### src/rtl/div_pkg.sv
// Shared types and helpers for the sequential restoring divider.
//   state_e       : divider control states
//   cnt_w()       : step-counter width able to hold the value WIDTH
//   DBZ_QUOT_BIT  : bit replicated across the quotient on divide-by-zero
package div_pkg;

  typedef enum logic [1:0] {
    IDLE = 2'd0,
    RUN  = 2'd1,
    DONE = 2'd2
  } state_e;

  localparam logic DBZ_QUOT_BIT = 1'b1;

  function automatic int unsigned cnt_w(input int unsigned width);
    return $clog2(width + 1);
  endfunction

endpackage

### src/rtl/seq_divider_lzc.sv
// Leading-zero counter used to pre-normalise the dividend for early exit.
//   data    : value to inspect
//   count_c : number of leading zeros (WIDTH when data is zero), combinational
module lzc
  import div_pkg::*;
#(
  parameter int unsigned WIDTH = 8,
  localparam int unsigned CNT_W = cnt_w(WIDTH)
) (
  input  logic [WIDTH-1:0] data,
  output logic [CNT_W-1:0] count_c
);

  // Highest set bit wins because it is visited last.
  always_comb begin
    count_c = CNT_W'(WIDTH);
    for (int i = 0; i < int'(WIDTH); i++) begin
      if (data[i]) count_c = CNT_W'(int'(WIDTH) - 1 - i);
    end
  end

endmodule

### src/rtl/seq_divider.sv
// Multi-cycle unsigned restoring divider with registered results.
// Optional macro DIV_EARLY_EXIT_EN: pre-normalise the dividend and run only
// bitlen(dividend) steps (one step on divide-by-zero); results are unchanged.
//   clk, rst            : clock, synchronous active-high reset
//   start               : request, honoured only while busy is low
//   dividend, divisor   : operands, captured with start
//   busy                : operation in flight (RUN or DONE)
//   quotient, remainder : last completed result, held until the next one
//   finish              : one-cycle completion pulse
//   div_by_zero         : set with finish when the divisor was zero
module seq_divider
  import div_pkg::*;
#(
  parameter int unsigned WIDTH = 8
) (
  input  logic             clk,
  input  logic             rst,
  input  logic             start,
  input  logic [WIDTH-1:0] dividend,
  input  logic [WIDTH-1:0] divisor,
  output logic             busy,
  output logic [WIDTH-1:0] quotient,
  output logic [WIDTH-1:0] remainder,
  output logic             finish,
  output logic             div_by_zero
);

  localparam int unsigned CNT_W = cnt_w(WIDTH);

  state_e           state, state_n;
  logic [CNT_W-1:0] cnt, cnt_n;
  logic [WIDTH:0]   rem, rem_n;
  logic [WIDTH-1:0] shreg, shreg_n;
  logic [WIDTH-1:0] dvd, dvd_n;
  logic [WIDTH-1:0] dvs, dvs_n;
  logic [WIDTH-1:0] quot_n, remd_n;
  logic             busy_n, finish_n, dbz_n;

  logic [WIDTH+1:0] trial_c;
  logic             borrow_c;
  logic [WIDTH-1:0] load_shreg_c;
  logic [CNT_W-1:0] load_cnt_c;

`ifdef DIV_EARLY_EXIT_EN
  logic [CNT_W-1:0] lz_c;

  lzc #(.WIDTH(WIDTH)) u_lzc (
    .data    (dividend),
    .count_c (lz_c)
  );

  // Skip the leading zeros; a zero dividend or zero divisor still takes one step.
  always_comb begin
    load_shreg_c = dividend << lz_c;
    if (divisor == '0 || lz_c == CNT_W'(WIDTH)) load_cnt_c = CNT_W'(1);
    else                                        load_cnt_c = CNT_W'(WIDTH) - lz_c;
  end
`else
  assign load_shreg_c = dividend;
  assign load_cnt_c   = CNT_W'(WIDTH);
`endif

  // Trial subtraction of the divisor from the shifted partial remainder.
  assign trial_c  = {rem, shreg[WIDTH-1]} - (WIDTH+2)'(dvs);
  assign borrow_c = trial_c[WIDTH+1];

  // Next-state and datapath update.
  always_comb begin
    state_n  = state;
    cnt_n    = cnt;
    rem_n    = rem;
    shreg_n  = shreg;
    dvd_n    = dvd;
    dvs_n    = dvs;
    quot_n   = quotient;
    remd_n   = remainder;
    dbz_n    = div_by_zero;
    busy_n   = busy;
    finish_n = 1'b0;

    case (state)
      IDLE: begin
        if (start) begin
          state_n = RUN;
          busy_n  = 1'b1;
          dvd_n   = dividend;
          dvs_n   = divisor;
          shreg_n = load_shreg_c;
          rem_n   = '0;
          cnt_n   = load_cnt_c;
        end
      end
      RUN: begin
        // Quotient bits enter at the LSB as dividend bits leave at the MSB.
        shreg_n = {shreg[WIDTH-2:0], ~borrow_c};
        if (!borrow_c) rem_n = trial_c[WIDTH:0];
        else           rem_n = {rem[WIDTH-1:0], shreg[WIDTH-1]};
        cnt_n = cnt - CNT_W'(1);
        if (cnt == CNT_W'(1)) begin
          state_n  = DONE;
          finish_n = 1'b1;
          if (dvs == '0) begin
            quot_n = {WIDTH{DBZ_QUOT_BIT}};
            remd_n = dvd;
            dbz_n  = 1'b1;
          end else begin
            quot_n = shreg_n;
            remd_n = rem_n[WIDTH-1:0];
            dbz_n  = 1'b0;
          end
        end
      end
      DONE: begin
        state_n = IDLE;
        busy_n  = 1'b0;
      end
      default: begin
        state_n = IDLE;
        busy_n  = 1'b0;
      end
    endcase
  end

  // State and output registers.
  always_ff @(posedge clk) begin
    if (rst) begin
      state       <= IDLE;
      cnt         <= '0;
      rem         <= '0;
      shreg       <= '0;
      dvd         <= '0;
      dvs         <= '0;
      quotient    <= '0;
      remainder   <= '0;
      div_by_zero <= 1'b0;
      busy        <= 1'b0;
      finish      <= 1'b0;
    end else begin
      state       <= state_n;
      cnt         <= cnt_n;
      rem         <= rem_n;
      shreg       <= shreg_n;
      dvd         <= dvd_n;
      dvs         <= dvs_n;
      quotient    <= quot_n;
      remainder   <= remd_n;
      div_by_zero <= dbz_n;
      busy        <= busy_n;
      finish      <= finish_n;
    end
  end

endmodule
### config.mk
export PLATFORM = asap7
export DESIGN_NAME = seq_divider
export DESIGN_NICKNAME = d
export VERILOG_FILES = /design/src/rtl/div_pkg.sv /design/src/rtl/seq_divider_lzc.sv /design/src/rtl/seq_divider.sv
export SDC_FILE = /design/constraint.sdc
export NUM_CORES = 1
export LEC_CHECK = 0
export BUFFER_PORTS_ARGS = -buffer_cell BUFx2_ASAP7_75t_R
export CAP_MARGIN = 10
export CORE_MARGIN = 1
export CORE_UTILIZATION = 55
export CORNER = TC
export DETAILED_ROUTE_END_ITERATION = 10
export PLACE_DENSITY = 0.8
export SLEW_MARGIN = 10
export SYNTH_ARGS = -nofsm -noshare
export SYNTH_HDL_FRONTEND = slang
export SYNTH_HIERARCHICAL = 1
export SYNTH_MINIMUM_KEEP_SIZE = 0
export SYNTH_SLANG_ARGS = --single-unit
### constraint.sdc
# times in ps, capacitances in fF
create_clock -name clk -period 470 [get_ports clk]
set_clock_uncertainty 20 [all_clocks]
set_input_delay 47 -clock clk [delete_from_list [all_inputs] [get_ports clk]]
set_output_delay 47 -clock clk [all_outputs]
set_load 2 [all_outputs]
======== After elaboration in Yosys (flattened, before gate mapping) ========
Index checks and enable logic that the tools add are counted.
W data, S select, Z words.
storage, ports and cells
  bits in registers ....................... 58
  output and inout port bits .............. 19
  input bits .............................. 19
  logic and storage cells ................. 44
cells by class
  bitwise logic cells ..................... 2
  equality and inequality tests ........... 4
  mux-type cells .......................... 16
  reductions and logical operators ........ 9
  add/sub/neg operators ................... 2
operators with widths
  cell                   number
  $mux W8                3
  $mux W9                2
  $pmux W9 S2            1
  $pmux W8 S2            1
  $reduce_and A2 Y1      5
  $sub A10 B8 Y10        1
  $logic_not A8 Y1       1
  $pmux W4 S2            1
  $eq A4 B1 Y1 const B   1
  $mux W2                2
  $mux W4                1
  $ne A2 B2 Y1 const B   2
  $pmux W2 S2            1
  $sub A4 B1 Y4 const B  1
  $mux W1                3
  $eq A2 B1 Y1 const B   1
  $logic_not A2 Y1       1
  $not A1 Y1             2
  $pmux W1 S2            1
  $reduce_bool A2 Y1     1
  $reduce_or A2 Y1       1

======== Logic depth before layout (Yosys ltp) ========
Gate-level depths: netlist (run 1).
  depth in word-level cells ............... 3
  gate-level depth with buffers ........... 11
  depth with buffers taken out ............ 10

======== Worst setup path after synthesis (run 1) ========
Ideal clock, no wire load.
  path kind ............................... register -> register
  start ................................... reg shreg[7]
  end ..................................... reg remainder[1]
  library setup time ...................... 21.6 ps
  path buffers ............................ 1
  required time ........................... 428.4 ps
  cell stages (with the launch flop) ...... 12
  period minus slack after synthesis ...... 393.4 ps
  path slack .............................. 76.6 ps
  arrival ................................. 351.8 ps
  path through ............................ DFFHQNx1 > INVx1 > NOR2x1 > FAx1 > MAJx2 > OA211x2 > OA211x2 > OR3x1 > BUFx6f > OA21x2 > AO221x1 > AOI21x1
on the way
  longest elaborated chain between the ends .. 3
RTL lines
  element                   RTL line            source
  start: declaration        seq_divider.sv:33   logic [WIDTH-1:0] shreg, shreg_n;
  start signal: assignment  seq_divider.sv:142  shreg <= shreg_n;
  $sub A10 B8 Y10           seq_divider.sv:64   assign trial_c = {rem, shreg[WIDTH-1]} - (WIDTH+2)'(dvs);
  $mux W9                   seq_divider.sv:96   if (!borrow_c) rem_n = trial_c[WIDTH:0];
  $mux W8                   seq_divider.sv:102  if (dvs == '0) begin
  end signal: assignment    seq_divider.sv:146  remainder <= remd_n;
  end: declaration          seq_divider.sv:23   output logic [WIDTH-1:0] remainder,
No other way between the ends.
A chain may end at the register's enable or synchronous reset.

======== Worst setup path after layout (run 1) ========
Same ends and word-level chain as after synthesis.

==> results of run 1 <==
==> tightest hold or removal path, delay by kind of cell <==
family	cells	cell delay (ps)
AO/OA/AOI/OAI	2	24
buffers and inverters	2	33
==> through the flow <==
step | utilization (%) | hold slack (ps) | cells | total power, W
floorplan | - | 30.8 | 329 | 0.000296
global placement | 61.6 | 32.8 | 414 | 0.000307
detailed placement | 61.6 | 33.3 | 414 | 0.000308
CTS | 65.6 | 0.384 | 444 | 0.000436
global route | 65.7 | 0.00908 | 445 | 0.000447
finish | 65.7 | 2.06 | 445 | 0.000436
==> report_power, final <==
part	internal, W	total [W]	switching [W]
Clock	0.0000752	0.000131	0.0000561
Combinational	0.0000674	0.000132	0.0000651
Sequential	0.000161	0.000173	0.0000115
==> kinds of logic after synthesis <==
| group | Yosys count | synth area share, % |
|---|---|---|
| buffers and inverters | 63 | 7.90 |
| adder cells (fa/ha/maj) | 5 | 1.65 |
| AND/OR/NAND/NOR | 84 | 18.2 |
| XOR/XNOR | 13 | 4.86 |
| AO/OA/AOI/OAI | 106 | 29.1 |
| flip-flops | 58 | 38.3 |
==> synth_stat cells <==
| cell type | instances | area share [%] |
|---|---|---|
| NAND2x1 | 19 | 3.8 |
| AOI211x1 | 10 | 4.0 |
| AND5x1 | 1 | 0.26 |
| AND3x1 | 14 | 2.8 |
| AND2x2 | 19 | 3.8 |
| OAI21x1 | 12 | 3.2 |
| OA211x2 | 23 | 6.1 |
| AND4x2 | 1 | 0.26 |
| AOI21x1 | 10 | 2.6 |
| AO22x1 | 2 | 0.59 |
| AO222x2 | 1 | 0.40 |
| AO221x1 | 8 | 2.6 |
| XNOR2x2 | 8 | 2.9 |
| AND2x4 | 1 | 0.33 |
| AND4x1 | 3 | 0.69 |
| FAx1 | 1 | 0.46 |
| MAJx2 | 4 | 1.2 |
| NAND3x1 | 1 | 0.36 |
| OR4x1 | 1 | 0.23 |
| OR4x2 | 3 | 0.79 |
| NOR3x1 | 2 | 0.73 |
| NOR2x1 | 4 | 0.79 |
| AO32x1 | 4 | 1.1 |
| BUFx2 | 18 | 3.0 |
| OR3x1 | 8 | 1.6 |
| DFFHQNx1 | 58 | 38 |
| XNOR2x1 | 4 | 1.6 |
| NOR3x2 | 1 | 0.66 |
| OA21x2 | 22 | 5.1 |
| OR2x2 | 6 | 1.2 |
| XOR2x2 | 1 | 0.36 |
| AOI221x1 | 1 | 0.46 |
| BUFx6f | 2 | 0.66 |
| INVx1 | 43 | 4.3 |
| OA22x2 | 1 | 0.33 |
| OAI22x1 | 2 | 0.66 |
| AO21x1 | 10 | 2.0 |
==> per-layer routing <==
metal | GRT usage [%] | up-vias
M1 | - | 1235
M2 | 19.6 | 1684
M3 | 18.0 | 190
M4 | 3.39 | 35
M5 | 3.17 | 0
M6 | 0 | 0
M7 | 0 | -
==> registers in the layout (all words and copies together), names as in the netlist <==
name and cells:
div_by_zero 1, quotient 8, shreg 8, busy 1
dvd 8, dvs 8, rem 9, cnt 4
state 2, finish 1, remainder 8
==> repair_timing <==
item / 4_1_cts / 5_1_grt
resized for setup: 0 / 0
hold buffers: 14 / 1
hold endpoints to repair: 17 / 1
setup buffers: 0 / 0
==> how the worst min path moves through the flow <==
stage | cells after the start | startpoint | end
after floorplan | 1 | dvd[1] | dvd[1]
after global placement | 1 | dvd[6] | dvd[6]
after detailed placement | 1 | dvd[6] | dvd[6]
after CTS | 4 | dividend[5] | dvd[5]
after global routing | 4 | dividend[5] | dvd[5]
final | 4 | dividend[5] | dvd[5]
==> layout make-up <==
type	instances	share of cell area [%]
multi-input cells	208	47.0
flip-flops and latches	58	33.5
repair buffers	56	8.19
clock buffers	15	3.84
inverters	43	3.72
well taps	64	3.69
clock inverters	1	0.144
==> run_results.csv, run 1 <==
group,metric,value,unit
timing,finalCritPeriodShare,92.0,%
logic_synthesis,netlist_area,44.1,sq um
logic_synthesis,postSynthAreaPerCell,0.134,sq um
timing,worst_slack,37.5,ps
global_route,grt_use_total,9.06,%
logic_synthesis,seq_area_frac_synth,38.3,%
clock_tree,clkTransAtPathRegs,33,ps
power,p_per_area,8630,nW/um^2
worst_setup_path,worst-path-stages,10,
cells_and_area,nNetsFinal,396,
cells_and_area,area.growth.synth_to_final,14.5,%
worst_setup_path,r2r_end,"remainder[1]",
routing,drc,0,
placement,post-place-ws,47.1,ps
clock_tree,cts_buffer_depth,2,
routing,dr.pass1.iters,4,
cells_and_area,fin_area,50.5,sq um
worst_setup_path,crit_family,"compound AO/OA/AOI/OAI gates",
timing,rsz0062_at_grt,"no",
timing,final-hold-violation-count,0,
routing,highest_layer,"M5",
routing,wl_m3,417,um
die,initial_core_util,57.3,%
worst_setup_path,r2r_slack,37,ps
worst_setup_path,slowest_delay,69,ps
routing,antenna_left,0,
worst_hold_path,hold_class,"primary input to register",
routing,vias,3144,
timing,fin_setup_tns,0,ps
die,num_io_pins,38,
power,vdd_drop_max,0.00309,V
die,dieArea,120,sq um
cells_and_area,diodes,0,
status,status,"complete, no violations",
timing,worstMarginPinSlew,141,ps
worst_setup_path,reg2reg_from,"shreg[7]",
clock_tree,htreeDepth,3,
logic_synthesis,synthCells,329,
worst_setup_path,crit_path_end_kind,"register",
die,fp.dieW,11.0,um
cells_and_area,final_cell_mix,"BUFx2 (61), DFFHQNx1 (58), INVx1 (43)",
worst_setup_path,crit_path_frequent_cell,"OA211x2",
placement,dp_hpwl,621,um
timing,setup_viol,0,
die,core,77.0,sq um
clock_tree,cts_sinks,58,
worst_setup_path,cp_max_fo,10,
run,drv_cap,0,
worst_setup_path,slowest_stage,"DFFHQNx1",
routing,detail_route.wirelength.m2,307,um
worst_setup_path,crit_buf_inv,1,
logic_synthesis,synth_warnings,32,
placement,gp_congestion,0.585,
logic_synthesis,synth_nets,349,
logic_synthesis,synth_seq_cells,58,
routing,wl_per_cell,1.92,um
cells_and_area,nFillCells,398,
global_route,grt_max_degree,22,
routing,dr_wl_m4,96,um
routing,totalWireLength,856,um
logic_synthesis,ys_types,37,
clock_tree,clockRootBuffer,"BUFx2",
routing,vias_per_cell,7.07,
timing,post-route-min-period,433,ps
timing,slew_viol_final,0,
worst_setup_path,required,497,ps
global_route,grt_pass1_vias,2993,
worst_setup_path,worstPathArrival,459,ps
worst_setup_path,crit_start,"shreg[7]",
cells_and_area,multiInputGateArea,23.7,sq um
cells_and_area,drive_gt1_share,42.8,%
worst_setup_path,critPathKind,"register to register",
worst_setup_path,cp_cell_sequence,"INVx1 > NOR2x1 > FAx1 > MAJx2 > OA211x2 > OA211x2 > OR3x1 > OA21x2 > AO221x1 > AOI21x1",
placement,placed_area,47.4,sq um
worst_setup_path,crit_path_end,"remainder[1]",
die,placementRows,32,
routing,drtIter0Drc,80,
clock_tree,clkLatencyLatePin,63,ps
worst_setup_path,worstRegToRegCells,10,
clock_tree,cts_tree,"built",
timing,fmax,2310,MHz
placement,port_buffers,37,
global_route,gr-total-overflow,0,
cells_and_area,layout.area.seq,16.9,sq um
clock_tree,cts_made_buffers,9,
global_route,grt_first_pass_wirelength,1390,um
cells_and_area,final_common_cell,"BUFx2",
power,p_leak,43.8,nW
worst_setup_path,critical_path.startpoint_type,"register",
timing,timing.slew.headroom,55.8,%
die,die_h,11.0,um
(Power assumes the default switching activity.)
==> run 2: changes to the inputs <==
--- a/config.mk
+++ b/config.mk
@@ -11,6 +11,7 @@
 export CORE_UTILIZATION = 55
 export CORNER = TC
 export DETAILED_ROUTE_END_ITERATION = 10
+export HOLD_SLACK_MARGIN = 6.0
 export PLACE_DENSITY = 0.8
 export SLEW_MARGIN = 10
 export SYNTH_ARGS = -nofsm -noshare
==> run_results.csv, run 2 (same netlist as run 1, synthesis figures left out) <==
group,metric,value,unit
worst_setup_path,r2r_end,"remainder[1]",
timing,worst_slack,37.2,ps
routing,wl_m3,421,um
worst_hold_path,hp-start,"dividend[7]",
timing,setup_viol,0,
worst_setup_path,worstRegToRegCells,10,
global_route,grt_max_degree,22,
cells_and_area,nNetsFinal,408,
timing,slew_viol_final,0,
routing,drc,0,
clock_tree,cts_buffer_depth,2,
worst_setup_path,r2r_slack,37,ps
routing,vias,3190,
clock_tree,clkLatencyLatePin,64,ps
routing,detail_route.wirelength.m2,309,um
cells_and_area,diodes,0,
placement,post-place-ws,47.1,ps
placement,dp_hpwl,621,um
cells_and_area,regMostFlops,"rem",
global_route,grt_first_pass_wirelength,1400,um
routing,vias_per_cell,6.98,
die,placementRows,32,
worst_setup_path,required,497,ps
die,core,77.0,sq um
timing,fin_setup_tns,0,ps
global_route,grt_pass1_vias,3031,
cells_and_area,final_cell_mix,"BUFx2 (73), DFFHQNx1 (58), INVx1 (43)",
clock_tree,cts_resized,0,
power,p_per_area,8520,nW/um^2
die,num_io_pins,38,
routing,drtIter0Drc,63,
die,dieArea,120,sq um
cells_and_area,drive_gt1_share,44.5,%
worst_setup_path,critical_path.startpoint_type,"register",
die,die_h,11.0,um
global_route,grt_use_total,9.12,%
worst_setup_path,critPathKind,"register to register",
cells_and_area,largest_reg_flops,9,
cells_and_area,final_common_cell,"BUFx2",
clock_tree,cts_made_buffers,9,
timing,fmax,2310,MHz
routing,dr_wl_m4,100,um
placement,port_buffers,37,
placement,placed_cells,414,
cells_and_area,instances_no_fill,457,
worst_hold_path,holdPathStages,3,
timing,finalCritPeriodShare,92.1,%
worst_setup_path,reg2reg_from,"shreg[7]",
timing,worstMarginPinSlew,142,ps
cells_and_area,area.growth.synth_to_final,16.5,%
clock_tree,postCtsSetupRepairBufs,0,
run,drv_cap,0,
timing,final-hold-violation-count,0,
routing,antenna_left,0,
timing,timing.slew.headroom,55.5,%
worst_setup_path,cp_max_fo,10,
clock_tree,cts_sinks,58,
worst_hold_path,min_to,"dvd[7]",
power,p_leak,44.6,nW
routing,wl_per_cell,1.90,um
power,vdd_drop_max,0.00309,V
die,fp.dieW,11.0,um
die,initial_core_util,57.3,%
timing,post-route-min-period,433,ps
worst_setup_path,crit_path_end_kind,"register",
clock_tree,htreeDepth,3,
global_route,gr-total-overflow,0,
routing,dr.pass1.iters,3,
clock_tree,cts_tree,"built",
clock_tree,clkTransAtPathRegs,33,ps
worst_hold_path,hold_class,"primary input to register",
status,status,"complete, no violations",
clock_tree,clockRootBuffer,"BUFx2",
timing,rsz0062_at_grt,"no",
routing,totalWireLength,867,um
placement,gp_congestion,0.585,
worst_setup_path,worstPathArrival,460,ps
-- run 2: cell type report --
| cell class | count | area (sq um) |
|---|---|---|
| fill | 398 | 25.6 |
| tap | 64 | 1.87 |
| sequential | 58 | 16.9 |
| timing repair buffer | 68 | 5.02 |
| clock buffer | 15 | 1.94 |
| clock inverter | 1 | 0.0729 |
| inverter | 43 | 1.88 |
| multi-input combinational | 208 | 23.7 |
-- run 2: how the worst max path moves through the flow --
stage          slack, ps  depth (start not counted)  startpoint      endpoint
6_report              37                         10    shreg[7]  remainder[1]
2_1_floorplan         77                         11    shreg[7]  remainder[1]
3_5_place_dp          47                         10    shreg[7]  remainder[1]
5_1_grt               27                         10    shreg[7]  remainder[1]
4_1_cts               40                         10    shreg[7]  remainder[1]
3_3_place_gp          55                         10    shreg[7]  remainder[1]
-- run 2: layer usage --
metal / vias up / part of all wire (%) / GRT usage (%)
M7: - / 0 / 0
M6: 0 / 0 / 0
M5: 0 / 4.2 / 3.24
M4: 40 / 12 / 3.39
M3: 190 / 49 / 18.2
M2: 1701 / 36 / 19.6
M1: 1259 / - / -
-- run 2: per-stage QoR --
| step | hold WS, ps | total power, W | cell area [sq um] | util, % |
|---|---|---|---|---|
| after floorplan | 30.8 | 0.000296 | 44.1 | - |
| after global placement | 32.8 | 0.000307 | 47.4 | 61.6 |
| after detailed placement | 33.3 | 0.000308 | 47.4 | 61.6 |
| after CTS | 6.83 | 0.000437 | 51.0 | 66.2 |
| after global routing | 7.94 | 0.000449 | 51.4 | 66.8 |
| final | 10.6 | 0.000438 | 51.4 | 66.8 |
-- run 2: critical path: stages (launching register included) --
cell and delay [ps]:
DFFHQNx1 69, INVx1 23, NOR2x1 19, FAx1 32, MAJx2 39, OA211x2 33
OA211x2 41, OR3x1 58, OA21x2 38, AO221x1 31, AOI21x1 12
-- run 2: power breakdown --
| group | internal [W] | switching, W |
|---|---|---|
| clock | 0.0000752 | 0.0000562 |
| combinational | 0.0000686 | 0.0000653 |
| sequential | 0.000161 | 0.0000115 |
| total | 0.000305 | 0.000133 |
-- run 2: repair_timing --
item / in CTS / in global routing
hold buffers: 21 / 6
endpoints found under the setup margin: 0 / 0
endpoints found under the hold margin: 22 / 6
==> run 3: changes to the inputs <==
--- a/config.mk
+++ b/config.mk
@@ -7,12 +7,14 @@
 export LEC_CHECK = 0
 export BUFFER_PORTS_ARGS = -buffer_cell BUFx2_ASAP7_75t_R
 export CAP_MARGIN = 10
+export CORE_ASPECT_RATIO = 1.75
 export CORE_MARGIN = 1
-export CORE_UTILIZATION = 55
+export CORE_UTILIZATION = 53
 export CORNER = TC
 export DETAILED_ROUTE_END_ITERATION = 10
+export GPL_TIMING_DRIVEN = 0
 export HOLD_SLACK_MARGIN = 6.0
-export PLACE_DENSITY = 0.8
+export PLACE_DENSITY = 0.81
 export SLEW_MARGIN = 10
 export SYNTH_ARGS = -nofsm -noshare
 export SYNTH_HDL_FRONTEND = slang
==> constraint.sdc (replaced) <==
# times in ps, capacitances in fF
create_clock -name clk -period 370 [get_ports clk]
set_clock_uncertainty 20 [all_clocks]
set_input_delay 37 -clock clk [delete_from_list [all_inputs] [get_ports clk]]
set_output_delay 37 -clock clk [all_outputs]
set_load 2 [all_outputs]
==> run_results.csv, run 3 (same netlist as run 1, synthesis figures left out) <==
group,metric,value,unit
timing,fmax,2570,MHz
worst_setup_path,worstRegToRegCells,11,
placement,gp_congestion,0.541,
worst_setup_path,required,406,ps
global_route,gr-total-overflow,0,
cells_and_area,final_cell_mix,"BUFx2 (85), DFFHQNx1 (58), INVx1 (41)",
die,initial_core_util,54.2,%
placement,post-place-ws,-45.9,ps
worst_setup_path,critPathKind,"register to register",
routing,drtIter0Drc,47,
global_route,grt_max_degree,11,
run,drv_cap,0,
timing,post-route-min-period,389,ps
placement,port_buffers,36,
cells_and_area,nFillCells,419,
worst_hold_path,min_to,"dvs[1]",
cells_and_area,drive_gt1_share,49.0,%
die,num_io_pins,38,
timing,timing.slew.headroom,73.9,%
clock_tree,clockRootBuffer,"BUFx4",
worst_hold_path,hold_class,"primary input to register",
timing,final-hold-violation-count,0,
placement,placed_area,49.3,sq um
routing,detail_route.wirelength.m2,285,um
clock_tree,htreeDepth,3,
worst_setup_path,reg2reg_from,"shreg[7]",
timing,fin_setup_tns,-194,ps
timing,rsz0062_at_grt,"yes",
cells_and_area,nNetsFinal,436,
cells_and_area,largest_reg_flops,9,
clock_tree,clkTransAtPathRegs,20,ps
worst_hold_path,holdPathStages,3,
global_route,grt_pass1_vias,3296,
routing,wl_m3,564,um
status,violations,"setup timing",
cells_and_area,diodes,0,
worst_hold_path,hp-start,"divisor[1]",
timing,setup_viol,16,
cells_and_area,fin_area,54.3,sq um
power,p_per_area,10200,nW/um^2
routing,vias,3327,
die,die_h,14.1,um
clock_tree,cts_sinks,58,
power,p_total,0.000553,W
worst_setup_path,worstPathArrival,425,ps
cells_and_area,regMostFlops,"rem",
clock_tree,cts_made_buffers,9,
worst_setup_path,crit_path_end_kind,"register",
worst_setup_path,critical_path.startpoint_type,"register",
worst_setup_path,r2r_slack,-19,ps
die,fp.dieW,8.90,um
clock_tree,clkLatencyLatePin,61,ps
routing,antenna_left,0,
die,dieArea,125,sq um
timing,slew_viol_final,0,
global_route,grt_use_total,10.0,%
routing,vias_per_cell,6.55,
worst_setup_path,crit_start,"shreg[7]",
worst_setup_path,cp_max_fo,4,
timing,worst_slack,-19.0,ps
power,p_leak,47.7,nW
routing,dr.pass1.iters,4,
routing,drc,0,
timing,finalCritPeriodShare,105,%
die,core,81.5,sq um
routing,dr_wl_m4,75,um
die,placementRows,44,
status,status,"finished, violations left",
timing,worstMarginPinSlew,83.6,ps
cells_and_area,instances_no_fill,508,
cells_and_area,area.growth.synth_to_final,23.1,%
worst_setup_path,r2r_end,"remainder[2]",
cells_and_area,final_common_cell,"BUFx2",
routing,wl_per_cell,1.89,um
routing,totalWireLength,961,um
power,vdd_drop_max,0.00196,V
placement,placed_cells,453,
clock_tree,cts_tree,"built",
clock_tree,cts_buffer_depth,2,
placement,dp_hpwl,716,um
global_route,grt_first_pass_wirelength,1540,um
==> run 3: worst max path at each step <==
stage | slack (ps) | depth (start not counted) | endpoint
after floorplan | -19 | 11 | remainder[1]
after CTS | -24 | 11 | remainder[2]
after detailed placement | -46 | 11 | remainder[1]
final | -19 | 11 | remainder[2]
after global routing | -26 | 11 | remainder[2]
after global placement | -41 | 11 | remainder[1]
==> run 3: final cells by class <==
| class | count | area [sq um] | share of cell area (%) |
|---|---|---|---|
| multi-input cells | 208 | 23.9 | 44.0 |
| flip-flops and latches | 58 | 16.9 | 31.1 |
| clock inverters | 1 | 0.0729 | 0.134 |
| plain buffers | 20 | 1.62 | 2.98 |
| well taps | 88 | 2.57 | 4.72 |
| clock buffers | 14 | 1.55 | 2.84 |
| repair buffers | 76 | 5.79 | 10.7 |
| inverters | 43 | 1.91 | 3.51 |
==> run 3: critical path, stage by stage, from the launching register on <==
cell,delay (ps)
DFFHQNx1,62
INVx2,15
NOR2x2,13
FAx1,24
MAJx2,38
OA211x2,35
OA211x2,36
BUFx6f,21
OR4x2,42
OA21x2,21
AO21x1,20
OA211x2,34
==> run 3: layer usage <==
layer | vias to the layer above | track usage, % | share of wire, %
M4 | 37 | 2.94 | 7.8
M7 | - | 0 | 0
M5 | 0 | 3.31 | 3.6
M3 | 173 | 24.4 | 59
M6 | 0 | 0 | 0
M2 | 1804 | 17.3 | 30
M1 | 1313 | - | -
==> run 3: what timing repair did <==
item | CTS | global route
resized for setup | 4 | 1
endpoints found under the setup margin | 17 | 17
hold endpoints to repair | 27 | 1
setup buffers | 8 | 1
pin swaps | 17 | 9
hold buffers | 30 | 1
==> run 3: per-stage QoR <==
stage                     util (%)  hold slack (ps)
after global placement        60.6             32.8
after detailed placement      60.6             33.2
after global routing          66.7             8.99
final                         66.7             11.2
after CTS                     66.5             6.60
after floorplan                  -             26.1
==> run 3: power breakdown <==
part	leakage [nW]	switching (W)	internal [W]	total, W
Sequential	12.9	0.0000127	0.000206	0.000218
Combinational	32.9	0.0000921	0.000104	0.000196
Clock	1.94	0.0000657	0.0000732	0.000139
Total	47.7	0.000170	0.000383	0.000553
